This run uses the IHP SG13G2 PDK with a modified .lib file. The gates' delay, capacitance and power values were changed, so the results differ from those of the original IHP SG13G2. The other PDK files (.lef, .gds, wire RC) are unchanged.

===== config.mk =====
export PLATFORM = ihp-sg13g2
export DESIGN_NAME = receiver_flat
export DESIGN_NICKNAME = d
export VERILOG_FILES = /design/src/rtl/bomber_link_pkg.sv /design/src/rtl/receiver_if.sv /design/src/rtl/rx_buffer.sv /design/src/rtl/receiver.sv /design/src/flat_wrapper.sv
export SDC_FILE = /design/constraint.sdc
export NUM_CORES = 1
export LEC_CHECK = 0
export BUFFER_PORTS_ARGS = -buffer_cell sg13g2_buf_2
export CAP_MARGIN = 15
export CORE_ASPECT_RATIO = 1.1
export CORE_MARGIN = 25
export CORE_UTILIZATION = 51
export CTS_CLUSTER_SIZE = 7
export DETAILED_ROUTE_END_ITERATION = 8
export LIB_FILES = /design/modified/sg13g2_stdcell_typ_1p20V_25C.lib
export PLACE_DENSITY_LB_ADDON = 0.08
export SYNTH_ARGS = -nofsm -noshare
export SYNTH_HDL_FRONTEND = slang
export SYNTH_SLANG_ARGS = --single-unit

===== constraint.sdc =====
create_clock -name LINK_CLK -period 0.94 [get_ports LINK_CLK]
set_input_delay 0.047 -clock LINK_CLK [delete_from_list [all_inputs] [get_ports LINK_CLK]]
set_output_delay 0.047 -clock LINK_CLK [all_outputs]
set_load 0.01 [all_outputs]

===== src/rtl/bomber_link_pkg.sv =====
// Shared Bomber link definitions: block width, link word type and receiver state encoding.
package bomber_link_pkg;

  localparam int unsigned WORD_W = 49;

  typedef logic [0:WORD_W-1] link_word_t;

  typedef enum logic {
    S_FILL  = 1'b0,
    S_ARMED = 1'b1
  } rx_state_e;

endpackage


===== src/rtl/receiver_if.sv =====
// Serial-in / parallel-out handshake bundle between link transmitter, receiver and consumer.
interface receiver_if #(
  parameter int unsigned WORD_W = bomber_link_pkg::WORD_W
);

  logic              S_IN;
  logic              SYNC_IN;
  logic              RX_ACK;
  logic [0:WORD_W-1] RX_DATA;
  logic              RX_VALID;
  logic              FRAME_ERR;
  logic              OVERRUN;

  modport master (
    output S_IN, SYNC_IN, RX_ACK,
    input  RX_DATA, RX_VALID, FRAME_ERR, OVERRUN
  );

  modport slave (
    input  S_IN, SYNC_IN, RX_ACK,
    output RX_DATA, RX_VALID, FRAME_ERR, OVERRUN
  );

endinterface


===== src/rtl/rx_buffer.sv =====
// Receive word buffer: single holding register, or a 2-entry FIFO when RECEIVER_DBUF_EN is defined.
module rx_buffer #(
  parameter int unsigned WORD_W = bomber_link_pkg::WORD_W
) (
  input  logic              LINK_CLK,
  input  logic              RESET,
  input  logic              wr_en,
  input  logic [0:WORD_W-1] wr_data,
  input  logic              rd_en,
  output logic [0:WORD_W-1] rd_data,
  output logic              valid,
  output logic              full
);

  logic pop;

`ifdef RECEIVER_DBUF_EN
  logic [0:WORD_W-1] mem [2];
  logic              head;
  logic [1:0]        count;
  logic              wr_idx;

  assign pop    = rd_en && (count != 2'd0);
  // Tail slot is head+count mod 2; with both entries full it aliases the slot being popped.
  assign wr_idx = head ^ count[0];

  always_ff @(posedge LINK_CLK) begin
    if (RESET) begin
      mem[0] <= '0;
      mem[1] <= '0;
      head   <= 1'b0;
      count  <= '0;
    end else begin
      if (wr_en) mem[wr_idx] <= wr_data;
      if (pop)   head        <= ~head;
      case ({wr_en, pop})
        2'b10:   count <= count + 2'd1;
        2'b01:   count <= count - 2'd1;
        default: count <= count;
      endcase
    end
  end

  assign rd_data = mem[head];
  assign valid   = (count != 2'd0);
  assign full    = (count == 2'd2);
`else
  logic [0:WORD_W-1] data_q;
  logic              valid_q;

  assign pop = rd_en && valid_q;

  always_ff @(posedge LINK_CLK) begin
    if (RESET) begin
      data_q  <= '0;
      valid_q <= 1'b0;
    end else if (wr_en) begin
      data_q  <= wr_data;
      valid_q <= 1'b1;
    end else if (pop) begin
      valid_q <= 1'b0;
    end
  end

  assign rd_data = data_q;
  assign valid   = valid_q;
  assign full    = valid_q;
`endif

endmodule


===== src/rtl/receiver.sv =====
// Bomber link receiver: deserialises 49-bit blocks framed by SYNC_IN and hands them to the consumer.
// Buffer depth selected by RECEIVER_DBUF_EN (undefined: 1 word, defined: 2 words).
module receiver #(
  parameter int unsigned WORD_W = bomber_link_pkg::WORD_W,
  parameter int unsigned CNT_W  = 6
) (
  input logic       LINK_CLK,
  input logic       RESET,
  receiver_if.slave link
);

  import bomber_link_pkg::*;

  localparam logic [CNT_W-1:0] CNT_MAX = '1;
  localparam logic [CNT_W-1:0] PRE_ARM = CNT_W'(WORD_W - 2);

  logic [0:WORD_W-2] shreg;
  logic [CNT_W-1:0]  bitcnt;
  rx_state_e         state, state_nxt;
  logic [0:WORD_W-1] cand;
  logic              wr_en, full, buf_valid, pop;
  logic              frame_err_nxt, overrun_nxt;
  logic              frame_err_q, overrun_q;

  assign cand = {shreg, link.S_IN};
  assign pop  = buf_valid && link.RX_ACK;

  always_ff @(posedge LINK_CLK) begin
    if (RESET) begin
      shreg       <= '0;
      bitcnt      <= '0;
      state       <= S_FILL;
      frame_err_q <= 1'b0;
      overrun_q   <= 1'b0;
    end else begin
      shreg       <= {shreg[1:WORD_W-2], link.S_IN};
      if (link.SYNC_IN)          bitcnt <= '0;
      else if (bitcnt != CNT_MAX) bitcnt <= bitcnt + CNT_W'(1);
      state       <= state_nxt;
      frame_err_q <= frame_err_nxt;
      overrun_q   <= overrun_nxt;
    end
  end

  // S_ARMED mirrors BITCNT >= WORD_W-1; the count only drops on SYNC, so arming is one-way until then.
  always_comb begin
    state_nxt     = state;
    wr_en         = 1'b0;
    frame_err_nxt = 1'b0;
    overrun_nxt   = 1'b0;
    if (link.SYNC_IN) begin
      state_nxt = S_FILL;
      if (state == S_ARMED) begin
        if (!full || pop) wr_en       = 1'b1;
        else              overrun_nxt = 1'b1;
      end else begin
        frame_err_nxt = 1'b1;
      end
    end else if (state == S_FILL && bitcnt >= PRE_ARM) begin
      state_nxt = S_ARMED;
    end
  end

  rx_buffer #(
    .WORD_W(WORD_W)
  ) u_buf (
    .LINK_CLK(LINK_CLK),
    .RESET   (RESET),
    .wr_en   (wr_en),
    .wr_data (cand),
    .rd_en   (link.RX_ACK),
    .rd_data (link.RX_DATA),
    .valid   (buf_valid),
    .full    (full)
  );

  assign link.RX_VALID  = buf_valid;
  assign link.FRAME_ERR = frame_err_q;
  assign link.OVERRUN   = overrun_q;

endmodule


===== src/flat_wrapper.sv =====
// flat-port wrapper written by rule: the top's interface ports become plain ports
module receiver_flat import bomber_link_pkg::*;
#(
  parameter int unsigned WORD_W = bomber_link_pkg::WORD_W,
  parameter int unsigned CNT_W  = 6
)
  (LINK_CLK, RESET, link_S_IN, link_SYNC_IN, link_RX_ACK, link_RX_DATA, link_RX_VALID, link_FRAME_ERR, link_OVERRUN);
  receiver_if #(.WORD_W(WORD_W)) link_i ();
  input logic LINK_CLK;
  input logic RESET;
  input wire logic [$bits(link_i.S_IN)-1:0] link_S_IN;
  input wire logic [$bits(link_i.SYNC_IN)-1:0] link_SYNC_IN;
  input wire logic [$bits(link_i.RX_ACK)-1:0] link_RX_ACK;
  output wire logic [$bits(link_i.RX_DATA)-1:0] link_RX_DATA;
  output wire logic [$bits(link_i.RX_VALID)-1:0] link_RX_VALID;
  output wire logic [$bits(link_i.FRAME_ERR)-1:0] link_FRAME_ERR;
  output wire logic [$bits(link_i.OVERRUN)-1:0] link_OVERRUN;
  assign link_i.S_IN = link_S_IN;
  assign link_i.SYNC_IN = link_SYNC_IN;
  assign link_i.RX_ACK = link_RX_ACK;
  assign link_RX_DATA = link_i.RX_DATA;
  assign link_RX_VALID = link_i.RX_VALID;
  assign link_FRAME_ERR = link_i.FRAME_ERR;
  assign link_OVERRUN = link_i.OVERRUN;
  receiver #(.WORD_W(WORD_W), .CNT_W(CNT_W)) u_core (.LINK_CLK(LINK_CLK), .RESET(RESET), .link(link_i));
endmodule

===== ihp-sg13g2_excerpts/config.mk =====
# From ihp-sg13g2/config.mk (excerpt)
# The design's config.mk overrides what is set with ?=.
export DONT_USE_CELLS += \
sg13g2_lgcp_1 \
sg13g2_sighold \
sg13g2_slgcp_1 \
sg13g2_dfrbp_2
export CORE_MARGIN ?= 17.5
export PLACE_DENSITY ?= 0.65
export MIN_ROUTING_LAYER    ?= Metal2
export MAX_ROUTING_LAYER    ?= Metal5

===== ihp-sg13g2_excerpts/tech.lef =====
# From ihp-sg13g2/lef/sg13g2_tech.lef (excerpt)
LAYER Metal1
  TYPE ROUTING ;
  DIRECTION HORIZONTAL ;
  PITCH 0.42 ;
  WIDTH 0.16 ;
END Metal1
LAYER Metal2
  TYPE ROUTING ;
  DIRECTION VERTICAL ;
  PITCH 0.48 ;
  WIDTH 0.20 ;
END Metal2
LAYER Metal3
  TYPE ROUTING ;
  DIRECTION HORIZONTAL ;
  PITCH 0.42 ;
  WIDTH 0.20 ;
END Metal3
LAYER Metal4
  TYPE ROUTING ;
  DIRECTION VERTICAL ;
  PITCH 0.48 ;
  WIDTH 0.20 ;
END Metal4
LAYER Metal5
  TYPE ROUTING ;
  DIRECTION HORIZONTAL ;
  PITCH 0.42 ;
  WIDTH 0.20 ;
END Metal5
# From ihp-sg13g2/lef/sg13g2_stdcell.lef (excerpt)
SITE CoreSite
  CLASS CORE ;
  SIZE 0.48 BY 3.78 ;
END CoreSite

===== ihp-sg13g2_excerpts/setRC.tcl =====
# From ihp-sg13g2/setRC.tcl (excerpt)
# kohm/um and pF/um, for estimates until the routed wires are extracted.
set_layer_rc -layer Metal2 -resistance 2.53519E-03 -capacitance 1.69121E-04
set_layer_rc -layer Metal3 -resistance 1.54329E-03 -capacitance 1.82832E-04
set_layer_rc -layer Metal4 -resistance 6.31424E-04 -capacitance 1.66454E-04
set_layer_rc -layer Metal5 -resistance 6.84051E-04 -capacitance 8.57431E-05
set_wire_rc -signal -resistance 2.07259E-03 -capacitance 1.73072E-04
set_wire_rc -clock -resistance 2.48603E-03 -capacitance 1.44812E-04

===== ihp-sg13g2_excerpts/modified/cells.lib =====
/* modified .lib (not the original values) */
/* An excerpt, not the whole library; the values are the modified ones that the flow read. Cells:
   for some kinds of gate, the type with the most instances after synthesis (run 1). Some cells of
   the worst setup path after synthesis (run 1) are included. Delay tables are given for some arcs
   of that path, cut to the rows and columns near its slews and loads. Further tables are examples,
   with their first few index points only. Everything else is left out. */
/* /design/modified/sg13g2_stdcell_typ_1p20V_25C.lib (modified) */
library (sg13g2_stdcell_typ_1p20V_25C) {
  delay_model : table_lookup;
  capacitive_load_unit (1,pf);
  leakage_power_unit : "1pW";
  time_unit : "1ns";
  voltage_unit : "1V";
  input_threshold_pct_fall : 50;
  input_threshold_pct_rise : 50;
  nom_voltage : 1.2;
  output_threshold_pct_fall : 50;
  output_threshold_pct_rise : 50;
  slew_lower_threshold_pct_fall : 20;
  slew_lower_threshold_pct_rise : 20;
  slew_upper_threshold_pct_fall : 80;
  slew_upper_threshold_pct_rise : 80;
  power_lut_template (POWER_7x7ds1) {
    variable_1 : input_transition_time;
    variable_2 : total_output_net_capacitance;
  }
  lu_table_template (TIMING_DELAY_7x7ds1) {
    variable_1 : input_net_transition;
    variable_2 : total_output_net_capacitance;
  }
  power_lut_template (passive_POWER_7x1ds1) {
    variable_1 : input_transition_time;
  }
  cell (sg13g2_a21oi_1) {
    area : 9.072;
    cell_leakage_power : 136.228;
    pin (Y) {
      direction : "output";
      function : "!((A1*A2)+B1)";
      timing () {
        related_pin : "A2";
        timing_sense : negative_unate;
        timing_type : combinational;
        cell_rise (TIMING_DELAY_7x7ds1) {
          index_1 ("0.0186, 0.0966");
          index_2 ("0.001, 0.0234, 0.039");
          values ( \
            "0.0895612, 0.303915, 0.451181", \
            "0.135493, 0.358008, 0.505504" \
          );
        }
      }
      internal_power () {
        related_pin : "B1";
        rise_power (POWER_7x7ds1) {
          index_1 ("0.0186, 0.0966");
          index_2 ("0.001, 0.0234");
          values ( \
            "0.00421113, 0.00505134", \
            "0.00409951, 0.00458402" \
          );
        }
      }
    }
    pin (A1) {
      direction : "input";
      capacitance : 0.00250155;
      rise_capacitance : 0.00247831;
      fall_capacitance : 0.00252479;
    }
    pin (A2) {
      direction : "input";
      capacitance : 0.00253108;
      rise_capacitance : 0.00256953;
      fall_capacitance : 0.00249262;
    }
    pin (B1) {
      direction : "input";
      capacitance : 0.00238898;
      rise_capacitance : 0.0024475;
      fall_capacitance : 0.00233047;
    }
  }
  cell (sg13g2_and2_1) {
    area : 9.072;
    cell_leakage_power : 125.225;
    pin (X) {
      direction : "output";
      function : "(A*B)";
      timing () {
        related_pin : "A";
        timing_sense : positive_unate;
        timing_type : combinational;
        cell_rise (TIMING_DELAY_7x7ds1) {
          index_1 ("0.0186, 0.0966, 0.174");
          index_2 ("0.001, 0.0234, 0.039");
          values ( \
            "0.0702754, 0.143187, 0.189512", \
            "0.104396, 0.17834, 0.224584", \
            "0.126788, 0.201607, 0.248091" \
          );
        }
      }
    }
    pin (A) {
      direction : "input";
      capacitance : 0.0020849;
      rise_capacitance : 0.00208638;
      fall_capacitance : 0.00208341;
    }
    pin (B) {
      direction : "input";
      capacitance : 0.00207962;
      rise_capacitance : 0.00212339;
      fall_capacitance : 0.00203585;
    }
  }
  cell (sg13g2_buf_16) {
    area : 45.36;
    pin (X) {
      direction : "output";
      function : "A";
      timing () {
        related_pin : "A";
        timing_sense : positive_unate;
        timing_type : combinational;
        cell_rise (TIMING_DELAY_7x7ds1) {
          index_1 ("0.0186, 0.0966, 0.174");
          index_2 ("0.001, 0.3744");
          values ( \
            "0.0565293, 0.131241", \
            "0.0945461, 0.170464", \
            "0.119206, 0.19716" \
          );
        }
      }
    }
    pin (A) {
      direction : "input";
      capacitance : 0.0129579;
      rise_capacitance : 0.0131752;
      fall_capacitance : 0.0127406;
    }
  }
  cell (sg13g2_buf_8) {
    area : 23.5872;
    cell_leakage_power : 450.249;
    pin (X) {
      direction : "output";
      function : "A";
      timing () {
        related_pin : "A";
        timing_sense : positive_unate;
        timing_type : combinational;
        cell_rise (TIMING_DELAY_7x7ds1) {
          index_1 ("0.0186, 0.0966, 0.174");
          index_2 ("0.001, 0.1872");
          values ( \
            "0.0564291, 0.129998", \
            "0.0946153, 0.169372", \
            "0.119459, 0.196199" \
          );
        }
      }
    }
    pin (A) {
      direction : "input";
      capacitance : 0.00650999;
      rise_capacitance : 0.00661873;
      fall_capacitance : 0.00640127;
    }
  }
  cell (sg13g2_dfrbpq_1) {
    area : 48.9888;
    cell_leakage_power : 612.619;
    pin (Q) {
      direction : "output";
      function : "IQ";
      timing () {
        related_pin : "CLK";
        timing_sense : non_unate;
        timing_type : rising_edge;
        cell_rise (TIMING_DELAY_7x7ds1) {
          index_1 ("0.0186, 0.0966");
          index_2 ("0.001, 0.0234");
          values ( \
            "0.253225, 0.358921", \
            "0.31409, 0.420717" \
          );
        }
      }
    }
    pin (CLK) {
      direction : "input";
      capacitance : 0.00290816;
      rise_capacitance : 0.00311782;
      fall_capacitance : 0.00266357;
      internal_power () {
        rise_power (passive_POWER_7x1ds1) {
          index_1 ("0.0186, 0.0966, 0.174");
          values ( \
            "0.0159074, 0.0153511, 0.0153891" \
          );
        }
      }
    }
    pin (D) {
      direction : "input";
      capacitance : 0.0014906;
      rise_capacitance : 0.00148001;
      fall_capacitance : 0.00150121;
    }
    pin (RESET_B) {
      direction : "input";
      capacitance : 0.00534099;
      rise_capacitance : 0.00535142;
      fall_capacitance : 0.0053323;
    }
    ff (IQ,IQN) {
      clear : "RESET_B'";
      clocked_on : "CLK";
      next_state : "D";
    }
  }
  cell (sg13g2_inv_1) {
    area : 5.4432;
    cell_leakage_power : 62.3732;
    pin (Y) {
      direction : "output";
      function : "!(A)";
      timing () {
        related_pin : "A";
        timing_sense : negative_unate;
        timing_type : combinational;
        cell_rise (TIMING_DELAY_7x7ds1) {
          index_1 ("0.0186, 0.0966");
          index_2 ("0.001, 0.0234");
          values ( \
            "0.0248833, 0.102725", \
            "0.0481984, 0.154129" \
          );
        }
      }
    }
    pin (A) {
      direction : "input";
      capacitance : 0.00249468;
      rise_capacitance : 0.0025397;
      fall_capacitance : 0.00244967;
    }
  }
  cell (sg13g2_nand3_1) {
    area : 9.072;
    cell_leakage_power : 52.3109;
    pin (Y) {
      direction : "output";
      function : "!(A*B*C)";
      timing () {
        related_pin : "A";
        timing_sense : negative_unate;
        timing_type : combinational;
        cell_rise (TIMING_DELAY_7x7ds1) {
          index_1 ("0.0186, 0.0966");
          index_2 ("0.001, 0.0234");
          values ( \
            "0.0307423, 0.107265", \
            "0.059153, 0.158842" \
          );
        }
      }
    }
    pin (A) {
      direction : "input";
      capacitance : 0.00198704;
      rise_capacitance : 0.00201186;
      fall_capacitance : 0.00196222;
    }
    pin (B) {
      direction : "input";
      capacitance : 0.00207655;
      rise_capacitance : 0.00214929;
      fall_capacitance : 0.00200381;
    }
    pin (C) {
      direction : "input";
      capacitance : 0.00205563;
      rise_capacitance : 0.00213917;
      fall_capacitance : 0.00197208;
    }
  }
  cell (sg13g2_nor2b_1) {
    area : 9.072;
    cell_leakage_power : 113.324;
    pin (Y) {
      direction : "output";
      function : "!(A+!B_N)";
    }
    pin (A) {
      direction : "input";
      capacitance : 0.00198797;
      rise_capacitance : 0.00203822;
      fall_capacitance : 0.00193771;
    }
    pin (B_N) {
      direction : "input";
      capacitance : 0.00154083;
      rise_capacitance : 0.00156137;
      fall_capacitance : 0.0015203;
    }
  }
  cell (sg13g2_nor2b_2) {
    area : 12.7008;
    pin (Y) {
      direction : "output";
      function : "!(A+!B_N)";
      timing () {
        related_pin : "B_N";
        timing_sense : positive_unate;
        timing_type : combinational;
        cell_rise (TIMING_DELAY_7x7ds1) {
          index_1 ("0.0966, 0.174");
          index_2 ("0.001, 0.0468, 0.078");
          values ( \
            "0.151559, 0.327765, 0.444873", \
            "0.184379, 0.361616, 0.478678" \
          );
        }
      }
    }
    pin (A) {
      direction : "input";
      capacitance : 0.00385672;
      rise_capacitance : 0.00396303;
      fall_capacitance : 0.00375042;
    }
    pin (B_N) {
      direction : "input";
      capacitance : 0.00182272;
      rise_capacitance : 0.00185301;
      fall_capacitance : 0.00179243;
    }
  }
  cell (sg13g2_o21ai_1) {
    area : 9.072;
    cell_leakage_power : 127.906;
    pin (Y) {
      direction : "output";
      function : "!((A1+A2)*B1)";
      timing () {
        related_pin : "A1";
        timing_sense : negative_unate;
        timing_type : combinational;
        cell_fall (TIMING_DELAY_7x7ds1) {
          index_1 ("0.0186, 0.0966");
          index_2 ("0.001, 0.0234");
          values ( \
            "0.0634895, 0.193696", \
            "0.100301, 0.24188" \
          );
        }
      }
      internal_power () {
        related_pin : "B1";
        rise_power (POWER_7x7ds1) {
          index_1 ("0.0186, 0.0966, 0.174");
          index_2 ("0.001, 0.0234");
          values ( \
            "0.00220946, 0.00287948", \
            "0.00200937, 0.00257155", \
            "0.00220282, 0.00238282" \
          );
        }
      }
    }
    pin (A1) {
      direction : "input";
      capacitance : 0.0034727;
      rise_capacitance : 0.00356811;
      fall_capacitance : 0.00337729;
    }
    pin (A2) {
      direction : "input";
      capacitance : 0.00344082;
      rise_capacitance : 0.00363337;
      fall_capacitance : 0.00324827;
    }
    pin (B1) {
      direction : "input";
      capacitance : 0.00330592;
      rise_capacitance : 0.00339861;
      fall_capacitance : 0.00321323;
    }
  }
  cell (sg13g2_or2_1) {
    area : 9.072;
    cell_leakage_power : 76.9797;
    pin (X) {
      direction : "output";
      function : "(A+B)";
      timing () {
        related_pin : "A";
        timing_sense : positive_unate;
        timing_type : combinational;
        cell_rise (TIMING_DELAY_7x7ds1) {
          index_1 ("0.0186, 0.0966, 0.174");
          index_2 ("0.001, 0.0234, 0.039");
          values ( \
            "0.077786, 0.168831, 0.228768", \
            "0.129072, 0.220839, 0.280849", \
            "0.162146, 0.255112, 0.315066" \
          );
        }
      }
    }
    pin (A) {
      direction : "input";
      capacitance : 0.00212313;
      rise_capacitance : 0.002115;
      fall_capacitance : 0.00213124;
    }
    pin (B) {
      direction : "input";
      capacitance : 0.00197552;
      rise_capacitance : 0.00202011;
      fall_capacitance : 0.00193093;
    }
  }
  cell (sg13g2_tiehi) {
    area : 7.2576;
    cell_leakage_power : 44.1302;
    pin (L_HI) {
      direction : "output";
      function : "1";
    }
  }
}

(results with the modified .lib)
### The excerpt's cells in the synthesized netlist (run 1)

Cells by type
* dfrbpq_1: count 107, area of all instances 5241.8 um2
* a21oi_1: count 57, area of all instances 517.1 um2
* o21ai_1: count 53, area of all instances 480.8 um2
* nand3_1: count 50, area of all instances 453.6 um2
* nor2b_1: count 48, area of all instances 435.5 um2
* buf_8: count 10, area of all instances 235.9 um2
* and2_1: count 3, area of all instances 27.2 um2
* inv_1: count 3, area of all instances 16.3 um2
* buf_16: count 2, area of all instances 90.7 um2
* nor2b_2: count 1, area of all instances 12.7 um2
* or2_1: count 1, area of all instances 9.1 um2
* tiehi: count 1, area of all instances 7.3 um2
* types not in the excerpt (9): count 34, area of all instances 306.6 um2
* total: count 370, area of all instances 7834.6 um2

### Cell delays on the worst setup path before layout (run 1)

No wires, ideal clock.

* path kind: reg-to-reg
* launch clock arrival: 0.0000 ns

Arc by arc
* dfrbpq_1: pins CLK->Q, transitions rise->rise, slew at the input 0.0000 ns, fanout 3, load capacitance 0.0140 pF, cell delay 0.3000 ns
* nor2b_2: pins B_N->Y, transitions rise->rise, slew at the input 0.1088 ns, fanout 1, load capacitance 0.0066 pF, cell delay 0.1784 ns
* buf_8: pins A->X, transitions rise->rise, slew at the input 0.0618 ns, fanout 4, load capacitance 0.0330 pF, cell delay 0.0903 ns
* buf_16: pins A->X, transitions rise->rise, slew at the input 0.0320 ns, fanout 10, load capacitance 0.0453 pF, cell delay 0.0720 ns
* buf_16: pins A->X, transitions rise->rise, slew at the input 0.0260 ns, fanout 10, load capacitance 0.0357 pF, cell delay 0.0671 ns
* o21ai_1: pins A1->Y, transitions rise->fall, slew at the input 0.0234 ns, fanout 1, load capacitance 0.0025 pF, cell delay 0.0745 ns
* a21oi_1: pins A2->Y, transitions fall->rise, slew at the input 0.0592 ns, fanout 1, load capacitance 0.0015 pF, cell delay 0.1182 ns

* arrival: 0.9004 ns
* data required time: 0.7214 ns
* slack: -0.1790 ns

(results with the modified .lib)
==> results of run 1 <==
layout by cell type, fill, tap and decap left out:
master / instances
sg13g2_tiehi: 107
sg13g2_dfrbpq_1: 104
sg13g2_buf_2: 70
sg13g2_o21ai_1: 53
sg13g2_nand3_1: 50
sg13g2_nor2b_1: 48
sg13g2_buf_1: 47
sg13g2_a21oi_1: 37
sg13g2_buf_8: 36
sg13g2_a21oi_2: 20
sg13g2_buf_4: 15
sg13g2_buf_16: 7
sg13g2_inv_1: 3
sg13g2_dfrbpq_2: 3
sg13g2_and2_2: 2
sg13g2_nor3_2: 2
sg13g2_nor2_1: 2
sg13g2_nor3_1: 2
sg13g2_nand2b_2: 1
sg13g2_nor2b_2: 1
sg13g2_nand2_2: 1
sg13g2_nand4_1: 1
sg13g2_and4_1: 1
sg13g2_or2_1: 1
sg13g2_and2_1: 1
sg13g2_nor2_2: 1
sg13g2_dlygate4sd3_1: 1
Yosys cell counts (2+ instances only):
master,n
sg13g2_buf_16,2
sg13g2_nand3_1,50
sg13g2_buf_4,3
sg13g2_buf_1,10
sg13g2_nor2b_1,48
sg13g2_nor2_1,3
sg13g2_nor3_1,4
sg13g2_buf_2,10
sg13g2_o21ai_1,53
sg13g2_inv_1,3
sg13g2_dfrbpq_1,107
sg13g2_a21oi_1,57
sg13g2_buf_8,10
sg13g2_and2_1,3
worst register-to-register path, stage by stage (launching register included):
cell and delay [ps]:
sg13g2_dfrbpq_2 300, sg13g2_buf_1 90, sg13g2_nand2b_2 70, sg13g2_buf_8 100, sg13g2_buf_8 70, sg13g2_buf_8 60
sg13g2_nand3_1 140, sg13g2_a21oi_2 170
area by class of cell:
type / count / area [um^2] / share of cell area, %
Inverter: 3 / 16.33 / 0.1542
Multi-Input combinational cell: 224 / 2175 / 20.54
Sequential cell: 107 / 5247 / 49.54
Tie cell: 107 / 776.6 / 7.331
Timing Repair Buffer: 145 / 1847 / 17.44
Clock buffer: 31 / 529.8 / 5.002
report_power, final:
group          switching (mW)  total [mW]  internal, mW
clock                    1.05        3.22          2.18
sequential            0.00277        8.88          8.88
combinational           0.103       0.151        0.0481
how the worst min path moves through the flow:
| stage | endpoint | cells after the start | from | slack, ps |
|---|---|---|---|---|
| after floorplan | u_core.link.FRAME_ERR | 2 | link_SYNC_IN | 170 |
| after global placement | u_core.shreg[47] | 2 | link_S_IN | 260 |
| after detailed placement | u_core.shreg[47] | 2 | link_S_IN | 270 |
| after CTS | u_core.link.FRAME_ERR | 4 | link_SYNC_IN | 20 |
| after global routing | u_core.link.FRAME_ERR | 4 | link_SYNC_IN | 30 |
| final | u_core.link.FRAME_ERR | 4 | link_SYNC_IN | 30 |
cells by family after synthesis:
| logic type | synth area share (%) |
|---|---|
| AOI/OAI and AO/OA | 12.74 |
| buffers and inverters | 7.017 |
| DFF | 66.91 |
| other | 0.09264 |
| and+or+nand+nor | 13.25 |
registers in the layout, summed over array words and instances (netlist names):
register	cells
u_core.shreg	48
u_core.state	1
u_core.u_buf.full	1
u_core.link.OVERRUN	1
u_core.link.FRAME_ERR	1
u_core.u_buf.rd_data	49
u_core.bitcnt	6
per-stage QoR:
| step | worst slack, ps | cell area, um^2 | setup TNS (ps) | util, % |
|---|---|---|---|---|
| after detailed placement | -310.7 | 9154 | -11670 | 60.56 |
| after CTS | -210.6 | 10260 | -8873 | 67.91 |
| final | -291.9 | 10590 | -9906 | 70.08 |
| after floorplan | -124.3 | 8608 | -3887 | - |
| after global routing | -348.7 | 10590 | -14040 | 70.08 |
| after global placement | -247.8 | 9154 | -9745 | 60.56 |
timing repair:
action,4_1_cts,5_1_grt
endpoints found under the hold margin,2,0
pin swaps,69,51
gates resized for setup,72,31
hold buffers,1,0
gates cloned,0,0
setup buffers,8,10
setup endpoints to repair,58,58
per-layer routing:
layer	vias up	share of wire, %
Metal4	0	1.3
Metal3	46	42
Metal1	1735	-
Metal5	-	0
Metal2	1433	57
==> summary.md, run 1 <==
The run finished, with violations left. The checks that failed: max-fanout violations, negative setup slack. The worst setup path is launched from a flop. The worst slew margin relative to its limit came out at 91.22%. Once detail routing completed, the nets flagged for antenna violations numbered 0. The worst setup path is captured at a flop.

The run gives 17 as the maximum number of pins on one net before global-route repair. The run gives 1 as the number of max-fanout violations in the final report. For this run the aggregate overflow at the end of global routing stands at 0.

The run gives 51.84% as the starting density of the core. The total of warnings raised by yosys is 1, and the average wire length per cell after detail routing is 22.58 um. The tools report the buffer cell driving the clock tree root as sg13g2_buf_4. The clock input transition at the sequential cells of the worst setup and hold paths was 40 ps.

The synthesis-to-finish area growth came out at 35.20%. In this design, the stage delay of the slowest critical-path cell is 300 ps. Including well taps, the total number of placed cells is 568. For this run, design rule violations remaining after detail routing come to 0. Setup violations remaining at the end of the flow were counted as 58. The tools report the worst flop-to-flop path startpoint as u_core.u_buf.full. Detailed routing inserted a total of 3214 vias.

The tools report the terminus of the critical flop-to-flop path as u_core.u_buf.rd_data[23]. The first global-routing pass estimated 21430 um of wire. Row generation in the floorplan step produced 34 rows.

The cell family contributing the most delay on the critical path is buffers and inverters. Hold timing on the final database bottoms out at a slack of 33.54 ps. After synthesis, the netlist uses 21 different library cells. The tap cell count came out at 0. The number of logic stages on the critical path including buffering was 7.

In this run the worst setup path begins at u_core.u_buf.full. Dividing total power by cell area gives a power density of 1157 nW/um^2. VDD sags by at most 0.01985 V. Along the worst path, the maximum fanout reaches 7.

The number of buffers and inverters on the critical path is 4. Sequential cells were found to cover 66.91% of the synthesized design area. The number of cells on the worst reg-to-reg path is 7. The first TritonRoute pass finished after 4 iterations. Setup repair after global routing could not meet its margin everywhere.

Excluding fillers, the count of instances in the completed layout stands at 617. At the end of the flow, the number of nets in the layout was 610. After global routing, the most crowded layer is Metal2. Counting every sink on the clock net gives 107. For the slack of the worst reg-to-reg path, the log shows -290 ps. The transition at the pin with the smallest max-transition slack came out at 220.2 ps. The end point of the critical path is u_core.u_buf.rd_data[23]. At the end of routability-driven placement, the weighted congestion stood at 0.5126. Worst setup path category: reg -> reg. The number of antenna diodes in the final layout is 0. For the data required time of the critical path, the log shows 1020 ps. The latest clock arrival within the worst-skew pair was 310 ps.

The min-delay analysis places its worst path in the category in -> reg. The cell area after technology mapping is 7835 um^2. The chip height works out to 180.0 um. The routed design uses 5859 um of Metal3 wire. The per-cell via count in the routed design was 5.209; the core outline area was 15110 um^2. The final critical-path setup slack was -291.9 ps; the estimated wirelength of the detail-placed design was 9870 um. The tools report the area enclosed by the die boundary as 30270 um^2. After detailed routing, the total wire length is 13930 um. The proportion of layout cells with a drive suffix above 1 came out at 25.77%. The tools report the via count of the first global-routing pass as 3329.

The routed design uses 185 um of Metal4 wire. For this run, the top clock speed supported by timing is 0.8118 GHz. Max-cap violations in this run came to 0. Global routing used 0% of the available Metal4 tracks. The gate count after technology mapping is 370, and the count of final max-slew check failures is 0. TritonCTS built the clock tree. Port buffering added 56 buffers. In the final routing, the length of wire on Metal2 measures 7886 um.

The completed layout was analyzed and its total power is 12.25 mW. Yosys attributes the largest share of cell area to sg13g2_dfrbpq_1, sg13g2_a21oi_1, sg13g2_o21ai_1. The number of synthesized register bits is 107. For this block, the initial DRC count from the detailed router was 135. The cell repeated most along the worst path was sg13g2_buf_8. In this run the deepest clock path goes through 2 buffers. For the overall fraction of global-route tracks in use, the log shows 6.245%. The final critical path takes up 131.0% of the cycle. The maximum level of the CTS H-tree was 4. The average instance in the mapped netlist occupies 21.17 um^2.

Largest area contributor in the synthesized netlist: sg13g2_dfrbpq_1. Counting I/O delays and the setup requirement, the final critical path takes 1232 ps. The clock skew is 3.064 ps, and the leakage component of the power is 295.5 nW. From left edge to right edge, the die measures 168.2 um. For this run, global-route usage on Metal3 was measured as 9.828%. The slowest stage of the critical path is the sg13g2_dfrbpq_2 cell. The top cell type by area accounts for 66.91% of the synthesized area.

The number of filler cells placed in the layout came out at 661. Pin placement for this block handled 57 I/O pins. The number of CTS-inserted buffers was 17. The tools report the count of final hold-check violations as 0.

At the worst endpoint, the arrival time is 1310 ps. The critical path goes through buf_1, nand2b_2, buf_8, buf_8, buf_8, nand3_1, a21oi_2. In the synthesized netlist the dominant register cell turns out to be sg13g2_dfrbpq_1. Global routing Metal2 resource utilization: 15.92%.

The initial antenna violation count came out at 0.
Note: power is estimated with default switching activity, not from simulation.
==> run 2, diff against run 1 <==
==> constraint.sdc (replaced) <==
create_clock -name LINK_CLK -period 1 [get_ports LINK_CLK]
set_input_delay 0.05 -clock LINK_CLK [delete_from_list [all_inputs] [get_ports LINK_CLK]]
set_output_delay 0.05 -clock LINK_CLK [all_outputs]
set_load 0.01 [all_outputs]
(results with the modified .lib)
==> run 2 against run 1 <==
Compared with the run above:
- the flow still finishes with violations (max-fanout violations, negative setup slack)
- sequential power decreased by 6.0%
- critical path type unchanged
- worst setup slack gained 120 ps
- utilization down 1.6 points
==> summary.md, run 2 (synthesis gave the netlist of run 1 again) <==
The data required time of the critical path came out at 1080 ps (was 1020 ps). The sequential fraction of design power is 73.5% (was 72.5%), and the power density of the placed cells is 1096 nW/um^2 (was 1157 nW/um^2). The number of placement rows is 34 (unchanged), and the count of final max-slew check failures is 0 (unchanged). The power share of the clock group is 25.2% (was 26.3%).

The final critical-path setup slack is -175.3 ps (was -291.9 ps). The run gives 0 (unchanged) as the initial antenna violation count. The I/O pin total came out at 57 (unchanged). The synthesis-to-finish area growth works out to 32.17% (was 35.20%). The largest stage delay on the critical path was 300 ps (about the same); the max-capacitance violation count was 0 (unchanged). The logs give 4 (unchanged) for the first-pass iteration count of the detailed router and 51.84% (unchanged) for the starting density of the core. The logs give 17 (unchanged) for the maximum number of pins on one net before global-route repair and 0.5086 (was 0.5126) for the placer congestion estimate.

Violated checks: max-fanout violations, negative setup slack (unchanged). For the worst slew margin relative to its limit, the log shows 91.98% (was 91.22%). The chip height is 180.0 um (unchanged), and the tap cell count is 0 (unchanged). The number of buffers between clock root and the deepest sink was 2 (unchanged); the number of buffer and inverter instances along the worst setup path was 2 (was 4). The number of input and output port buffers inserted works out to 56 (unchanged). The post-route setup TNS came out at -6197 ps (was -9906 ps). The tools report the type of element launching the critical path as a flop (unchanged). The combinational cell fraction of total power was 1.2% (about the same). The x dimension of the die works out to 168.2 um (unchanged). For the internal power summed over all cells, the log shows 10.30 mW (was 11.10 mW).

The clock skew was 3.138 ps (was 3.064 ps); the number of filler cells placed in the layout was 708 (was 661). The post-route clock period utilization is 117.5% (was 131.0%). The latest clock arrival within the worst-skew pair came out at 310 ps (about the same). The worst setup path category is reg -> reg (unchanged).

Minimum period implied by the final worst setup slack: 1175 ps (was 1232 ps). The switching share of power was 9.289% (was 9.415%). The tools report the remaining number of nets flagged by the antenna check after routing as 0 (unchanged).

The worst-case setup slack after placement is -180.4 ps (was -310.7 ps). The iteration-0 DRC count of the detailed router is 128 (was 135). Setup repair after global routing could not meet its margin everywhere.

TritonCTS built the clock tree. The tools report the via count of the first global-routing pass as 3269 (was 3329). The most frequent standard cell in the layout excluding fill and tap cells is sg13g2_tiehi (unchanged). For the vias after detailed routing, the log shows 3129 (was 3214). The transition at the pin with the smallest max-transition slack works out to 201.1 ps (was 220.2 ps). The run gives 300.0 nW (was 295.5 nW) as the leakage component of the power. The sort of element at the end of the critical path was a flop (unchanged). The maximum fanout count along the critical path was 4 (was 7); the wire length on Metal4 was 104 um (was 185 um).

The run gives 20580 um (was 21430 um) as the global-route wire length before repair. The run gives 1260 ps (was 1310 ps) as the critical path arrival. The maximum vdd ir drop was 0.01260 V (was 0.01985 V); the wire length on Metal3 was 5737 um (was 5859 um).

The run gives 0.8509 GHz (was 0.8118 GHz) as the maximum operating frequency. For the net load switching power, the log shows 1.054 mW (was 1.154 mW). The clock input transition at the sequential cells of the worst setup and hold paths was 40 ps (about the same).

CP Cell Sequence: nor2b_2, buf_8, buf_8, o21ai_1, a21oi_2 (was buf_1, nand2b_2, buf_8, buf_8, buf_8, nand3_1, a21oi_2). Kind of path behind the tightest hold check: in -> reg (unchanged). The buffer cell driving the clock tree root was sg13g2_buf_4 (unchanged). The average wire length per cell after detail routing is 22.18 um (was 22.58 um). The logs give 15110 um^2 (unchanged) for the core outline area and 9721 um (was 9870 um) for the estimated wirelength of the detail-placed design. The wire length on Metal2 is 7509 um (was 7886 um). The number of CTS-inserted buffers is 17 (unchanged). Area enclosed by the die boundary: 30270 um^2 (unchanged). The cell repeated most along the worst path is sg13g2_buf_8 (unchanged). The per-cell via count in the routed design works out to 5.198 (was 5.209).

Worst-path cell with the longest stage delay: sg13g2_dfrbpq_2 (unchanged). The flip-flop count of the largest register after layout is 49 (unchanged), and the clock sink count is 107 (unchanged). For the global route total overflow, the log shows 0 (unchanged). The run finished, with violations left.

The tools report the maximum level of the CTS H-tree as 4 (unchanged). The run gives 6.042% (was 6.245%) as the overall fraction of global-route tracks in use. The kind of cell adding the most delay to the critical path is flip-flops (was buffers and inverters). The count of final hold-check violations is 0 (unchanged). For the number of inserted diodes, the log shows 0 (unchanged). Most frequent cells in the layout: sg13g2_tiehi, sg13g2_dfrbpq_1, sg13g2_buf_2, sg13g2_o21ai_1, sg13g2_nand3_1 (unchanged).

The final wirelength is 13350 um (was 13930 um), and the proportion of layout cells with a drive suffix above 1 is 25.75% (was 25.77%). The number of max-fanout violations in the final report is 1 (unchanged), and the net count of the finished layout is 604 (was 610). The tools report the number of endpoints failing setup at the final stage as 54 (was 58). Remaining routing DRC violations: 0 (unchanged).
run 2: cell count changes in the layout (fill, tap and decap cells not counted), moves of 2 or more:
cell                  delta
sg13g2_buf_4             -2
sg13g2_buf_16            -2
sg13g2_buf_1            -14
sg13g2_dlygate4sd3_1     +2
sg13g2_buf_8             -4
sg13g2_buf_2             +5
run 2: final timing paths:
kind,from,end,slack [ps],cells past startpoint
hold / removal,link_RX_ACK,u_core.link.OVERRUN,200,5
hold reg to reg,u_core.shreg[32],u_core.shreg[31],420,1
setup reg to reg,u_core.u_buf.full,u_core.u_buf.rd_data[42],-180,5
setup / recovery,u_core.u_buf.full,u_core.u_buf.rd_data[42],-180,5
run 2: metrics by stage:
stage	power [mW]	utilization [%]	instances	hold slack, ps	area (um^2)
after floorplan	8.530	-	476	171.9	8606
after CTS	11.41	66.33	598	184.0	10020
final	11.35	68.51	602	200.9	10350
after global routing	11.58	68.51	602	184.1	10350
after global placement	8.556	60.59	569	261.2	9157
after detailed placement	8.557	60.59	569	267.7	9157
run 2: final cells by class:
class	count	area, um^2	share of cell area, %
clock buffers	22	464.5	4.486
flip-flops and latches	107	5245	50.66
multi-input cells	224	2177	21.03
repair buffers	139	1675	16.17
tie cells	107	776.6	7.500
inverters	3	16.33	0.1577
run 2: timing repair:
action | in CTS | in global routing
hold buffers | 3 | 0
pin swaps | 53 | 54
resized for setup | 45 | 42
setup endpoints to repair | 55 | 58
setup buffers | 4 | 4
endpoints found under the hold margin | 3 | 0
run 2: worst register-to-register path: stages, from the launching register on:
cell and delay [ps]:
sg13g2_dfrbpq_2 300, sg13g2_nor2b_2 200, sg13g2_buf_8 130, sg13g2_buf_8 80, sg13g2_o21ai_1 110, sg13g2_a21oi_2 140
run 2: metal layers:
metal / global-route usage, % / share of wire (%) / vias up
Metal1: - / - / 1716
Metal2: 15.66 / 56 / 1387
Metal3: 9.314 / 43 / 26
Metal4: 0 / 0.78 / 0
Metal5: 0 / 0 / -
run 2: power groups by stage:
stage	Sequential (mW)	Combinational (mW)	Clock, mW
final	8.35	0.141	2.86
after global routing	8.34	0.162	3.08
after CTS	8.34	0.129	2.94
after detailed placement	8.44	0.117	0
after global placement	8.44	0.117	0
after floorplan	8.44	0.0901	0
==> run 3, diff against run 2 <==
--- a/config.mk
+++ b/config.mk
@@ -8,10 +8,10 @@
 export BUFFER_PORTS_ARGS = -buffer_cell sg13g2_buf_2
 export CAP_MARGIN = 15
 export CORE_ASPECT_RATIO = 1.1
-export CORE_MARGIN = 25
 export CORE_UTILIZATION = 51
 export CTS_CLUSTER_SIZE = 7
 export DETAILED_ROUTE_END_ITERATION = 8
+export GPL_TIMING_DRIVEN = 0
 export LIB_FILES = /design/modified/sg13g2_stdcell_typ_1p20V_25C.lib
 export PLACE_DENSITY_LB_ADDON = 0.08
 export SYNTH_ARGS = -nofsm -noshare
(results with the modified .lib)
==> run 3 against run 2 <==
Compared with the run above:
- the flow still finishes with violations (max-fanout violations, negative setup slack)
- first-iteration DRC count fell by 7.8%
- via count rose by 1.9%
- count of clock-buffer cells in the layout rose by 10
- register-to-register slack got worse by 50 ps
- worst setup slack got worse by 55 ps
- worst hold slack got worse by 120 ps
- final cell count rose by 3.8%
- utilization rose by 3.9 points
- sequential cell count did not move
- combinational power rose by 14%
==> summary.md, run 3 (synthesis gave the netlist of run 1 again) <==
The path depth of the worst reg2reg path is 8 (was 5), and the flip-flop count of the largest register after layout is 49 (unchanged). The area enclosed by the die boundary is 25270 um^2 (was 30270 um^2). The number of buffers between clock root and the deepest sink was 2 (unchanged). The run gives -558.7 ps (was -180.4 ps) as the worst-case setup slack after placement. Sort of element at the end of the critical path: a flop (unchanged). The iteration-0 DRC count of the detailed router is 118 (was 128). The estimated wirelength of the detail-placed design was 9676 um (was 9721 um); the post-route clock period utilization was 123.0% (was 117.5%). The buffer cell driving the clock tree root is sg13g2_buf_4 (unchanged). The most frequent standard cell in the layout excluding fill and tap cells is sg13g2_tiehi (unchanged). Setup repair after global routing could not meet its margin everywhere. The run gives 1080 ps (about the same) as the data required time of the critical path.

For the combinational cell fraction of total power, the log shows 1.4% (was 1.2%). The run gives 285.2 nW (was 300.0 nW) as the leakage component of the power. The net load switching power is 1.098 mW (was 1.054 mW). The count of final max-slew check failures is 0 (unchanged). The run gives 26.4% (was 25.2%) as the power share of the clock group. The remaining routing DRC violations was 0 (unchanged). The number of placement rows came out at 34 (unchanged). The number of input and output port buffers inserted came out at 56 (unchanged). The tools report the overall fraction of global-route tracks in use as 7.765% (was 6.042%). For the net count of the finished layout, the log shows 617 (was 604). The remaining number of nets flagged by the antenna check after routing is 0 (unchanged). The vias after detailed routing is 3187 (was 3129), and the worst slew margin relative to its limit is 91.66% (was 91.98%). The placer congestion estimate came out at 0.4829 (was 0.5086). The maximum level of the CTS H-tree is 4 (unchanged). The flow ran to the end, but the final reports show violations. The tools report the type of element launching the critical path as a flop (unchanged). The count of final hold-check violations is 0 (unchanged), and the clock skew is 4.992 ps (was 3.138 ps). The global route total overflow was 0 (unchanged); the core outline area was 15110 um^2 (unchanged).

The tools report the max-capacitance violation count as 0 (unchanged). The number of CTS-inserted buffers was 17 (unchanged); the sequential fraction of design power was 72.2% (was 73.5%). The logs give 3456 (was 3269) for the via count of the first global-routing pass and 0.8129 GHz (was 0.8509 GHz) for the maximum operating frequency.

The per-cell via count in the routed design was 5.099 (was 5.198). Kind of path behind the tightest hold check: in -> reg (unchanged). The tools report the initial antenna violation count as 0 (unchanged). The proportion of layout cells with a drive suffix above 1 is 26.56% (was 25.75%). Final core utilization: 72.41% (was 68.51%).

For the number of inserted diodes, the log shows 0 (unchanged). The maximum vdd ir drop came out at 0.01141 V (was 0.01260 V). Most frequent cells in the layout: sg13g2_tiehi, sg13g2_dfrbpq_1, sg13g2_buf_2, sg13g2_o21ai_1, sg13g2_nand3_1 (unchanged).

The power density of the placed cells was 1056 nW/um^2 (was 1096 nW/um^2); the clock input transition at the sequential cells of the worst setup and hold paths was 40 ps (about the same). The logs give 10.46 mW (was 10.30 mW) for the internal power summed over all cells and 13720 um (was 13350 um) for the final wirelength. Maximum fanout count along the critical path: 8 (was 4).

The maximum number of pins on one net before global-route repair was 17 (unchanged). The logs give 51.84% (unchanged) for the starting density of the core and 57 (unchanged) for the I/O pin total. Chip height: 165.0 um (was 180.0 um). The worst setup path category is reg -> reg (unchanged). The number of endpoints failing setup at the final stage was 57 (was 54). For the latest clock arrival within the worst-skew pair, the log shows 310 ps (about the same). Violated checks: max-fanout violations, negative setup slack (unchanged).

The clock sink count was 107 (unchanged). The global-route wire length before repair is 22100 um (was 20580 um). For the first-pass iteration count of the detailed router, the log shows 4 (unchanged). The average wire length per cell after detail routing works out to 21.95 um (was 22.18 um).

The critical path arrival was 1310 ps (was 1260 ps); the x dimension of the die was 153.2 um (was 168.2 um). Tap cell count: 0 (unchanged). Number of stages on the worst hold path: 4 (was 5). TritonCTS built the clock tree. For the final critical-path setup slack, the log shows -230.1 ps (was -175.3 ps).

The switching share of power is 9.495% (was 9.289%). The transition at the pin with the smallest max-transition slack came out at 209.2 ps (was 201.1 ps). The number of max-fanout violations in the final report is 1 (unchanged). The minimum period implied by the final worst setup slack was 1230 ps (was 1175 ps); the synthesis-to-finish area growth was 39.69% (was 32.17%).
==> run 3: worst paths after layout <==
path,start,end,slack [ps]
worst max-delay path,u_core.state,u_core.u_buf.rd_data[39],-230
worst min-delay path,RESET,u_core.bitcnt[4],80
worst max register to register,u_core.state,u_core.u_buf.rd_data[39],-230
worst min register to register,u_core.shreg[4],u_core.shreg[3],430
==> run 3: worst max-delay path, cell delays in order, from the launching register on <==
cell and delay (ps):
sg13g2_dfrbpq_2 300, sg13g2_and2_1 110, sg13g2_buf_8 90, sg13g2_buf_16 70
sg13g2_buf_16 60, sg13g2_buf_16 60, sg13g2_buf_16 60, sg13g2_nand3_1 110
sg13g2_a21oi_1 140
==> run 3: cell type report <==
type                            instances  area [um^2]
Sequential cell                       107         5251
Clock buffer                           32        537.1
Tie cell                              107        776.6
Multi-Input combinational cell        224         2159
Fill cell                             642         4169
Timing Repair Buffer                  120         1586
Buffer                                 32        618.7
Inverter                                3        16.33
==> run 3: what timing repair did <==
action	CTS	global route
cloned	0	0
setup endpoints to repair	56	58
endpoints found under the hold margin	3	0
setup buffers	22	9
hold buffers	2	0
pin swaps	85	42
resized for setup	93	25
==> run 3: power groups by stage <==
stage,Sequential (mW),Clock (mW),Combinational [mW]
floorplan,8.44,0,0.0901
global placement,8.44,0,0.117
global route,8.34,3.28,0.182
detailed placement,8.44,0,0.130
CTS,8.34,3.12,0.141
finish,8.35,3.05,0.161
==> run 3: per-layer routing <==
| metal | global-route usage (%) | vias up | routed length [um] |
|---|---|---|---|
| Metal1 | - | 1756 | - |
| Metal2 | 21.07 | 1400 | 8002 |
| Metal3 | 11.36 | 27 | 5625 |
| Metal4 | 0 | 4 | 67 |
| Metal5 | 0 | - | 22 |
==> run 3: metrics by stage <==
step	power [mW]	cells	instance area [um^2]	hold slack (ps)	TNS, ps
global placement	8.557	532	9114	254.1	-6455
finish	11.56	625	10940	78.43	-8934
global route	11.80	625	10940	69.71	-13790
detailed placement	8.570	563	9339	259.2	-16460
floorplan	8.530	476	8606	171.9	-900.4
CTS	11.60	618	10790	46.94	-8617
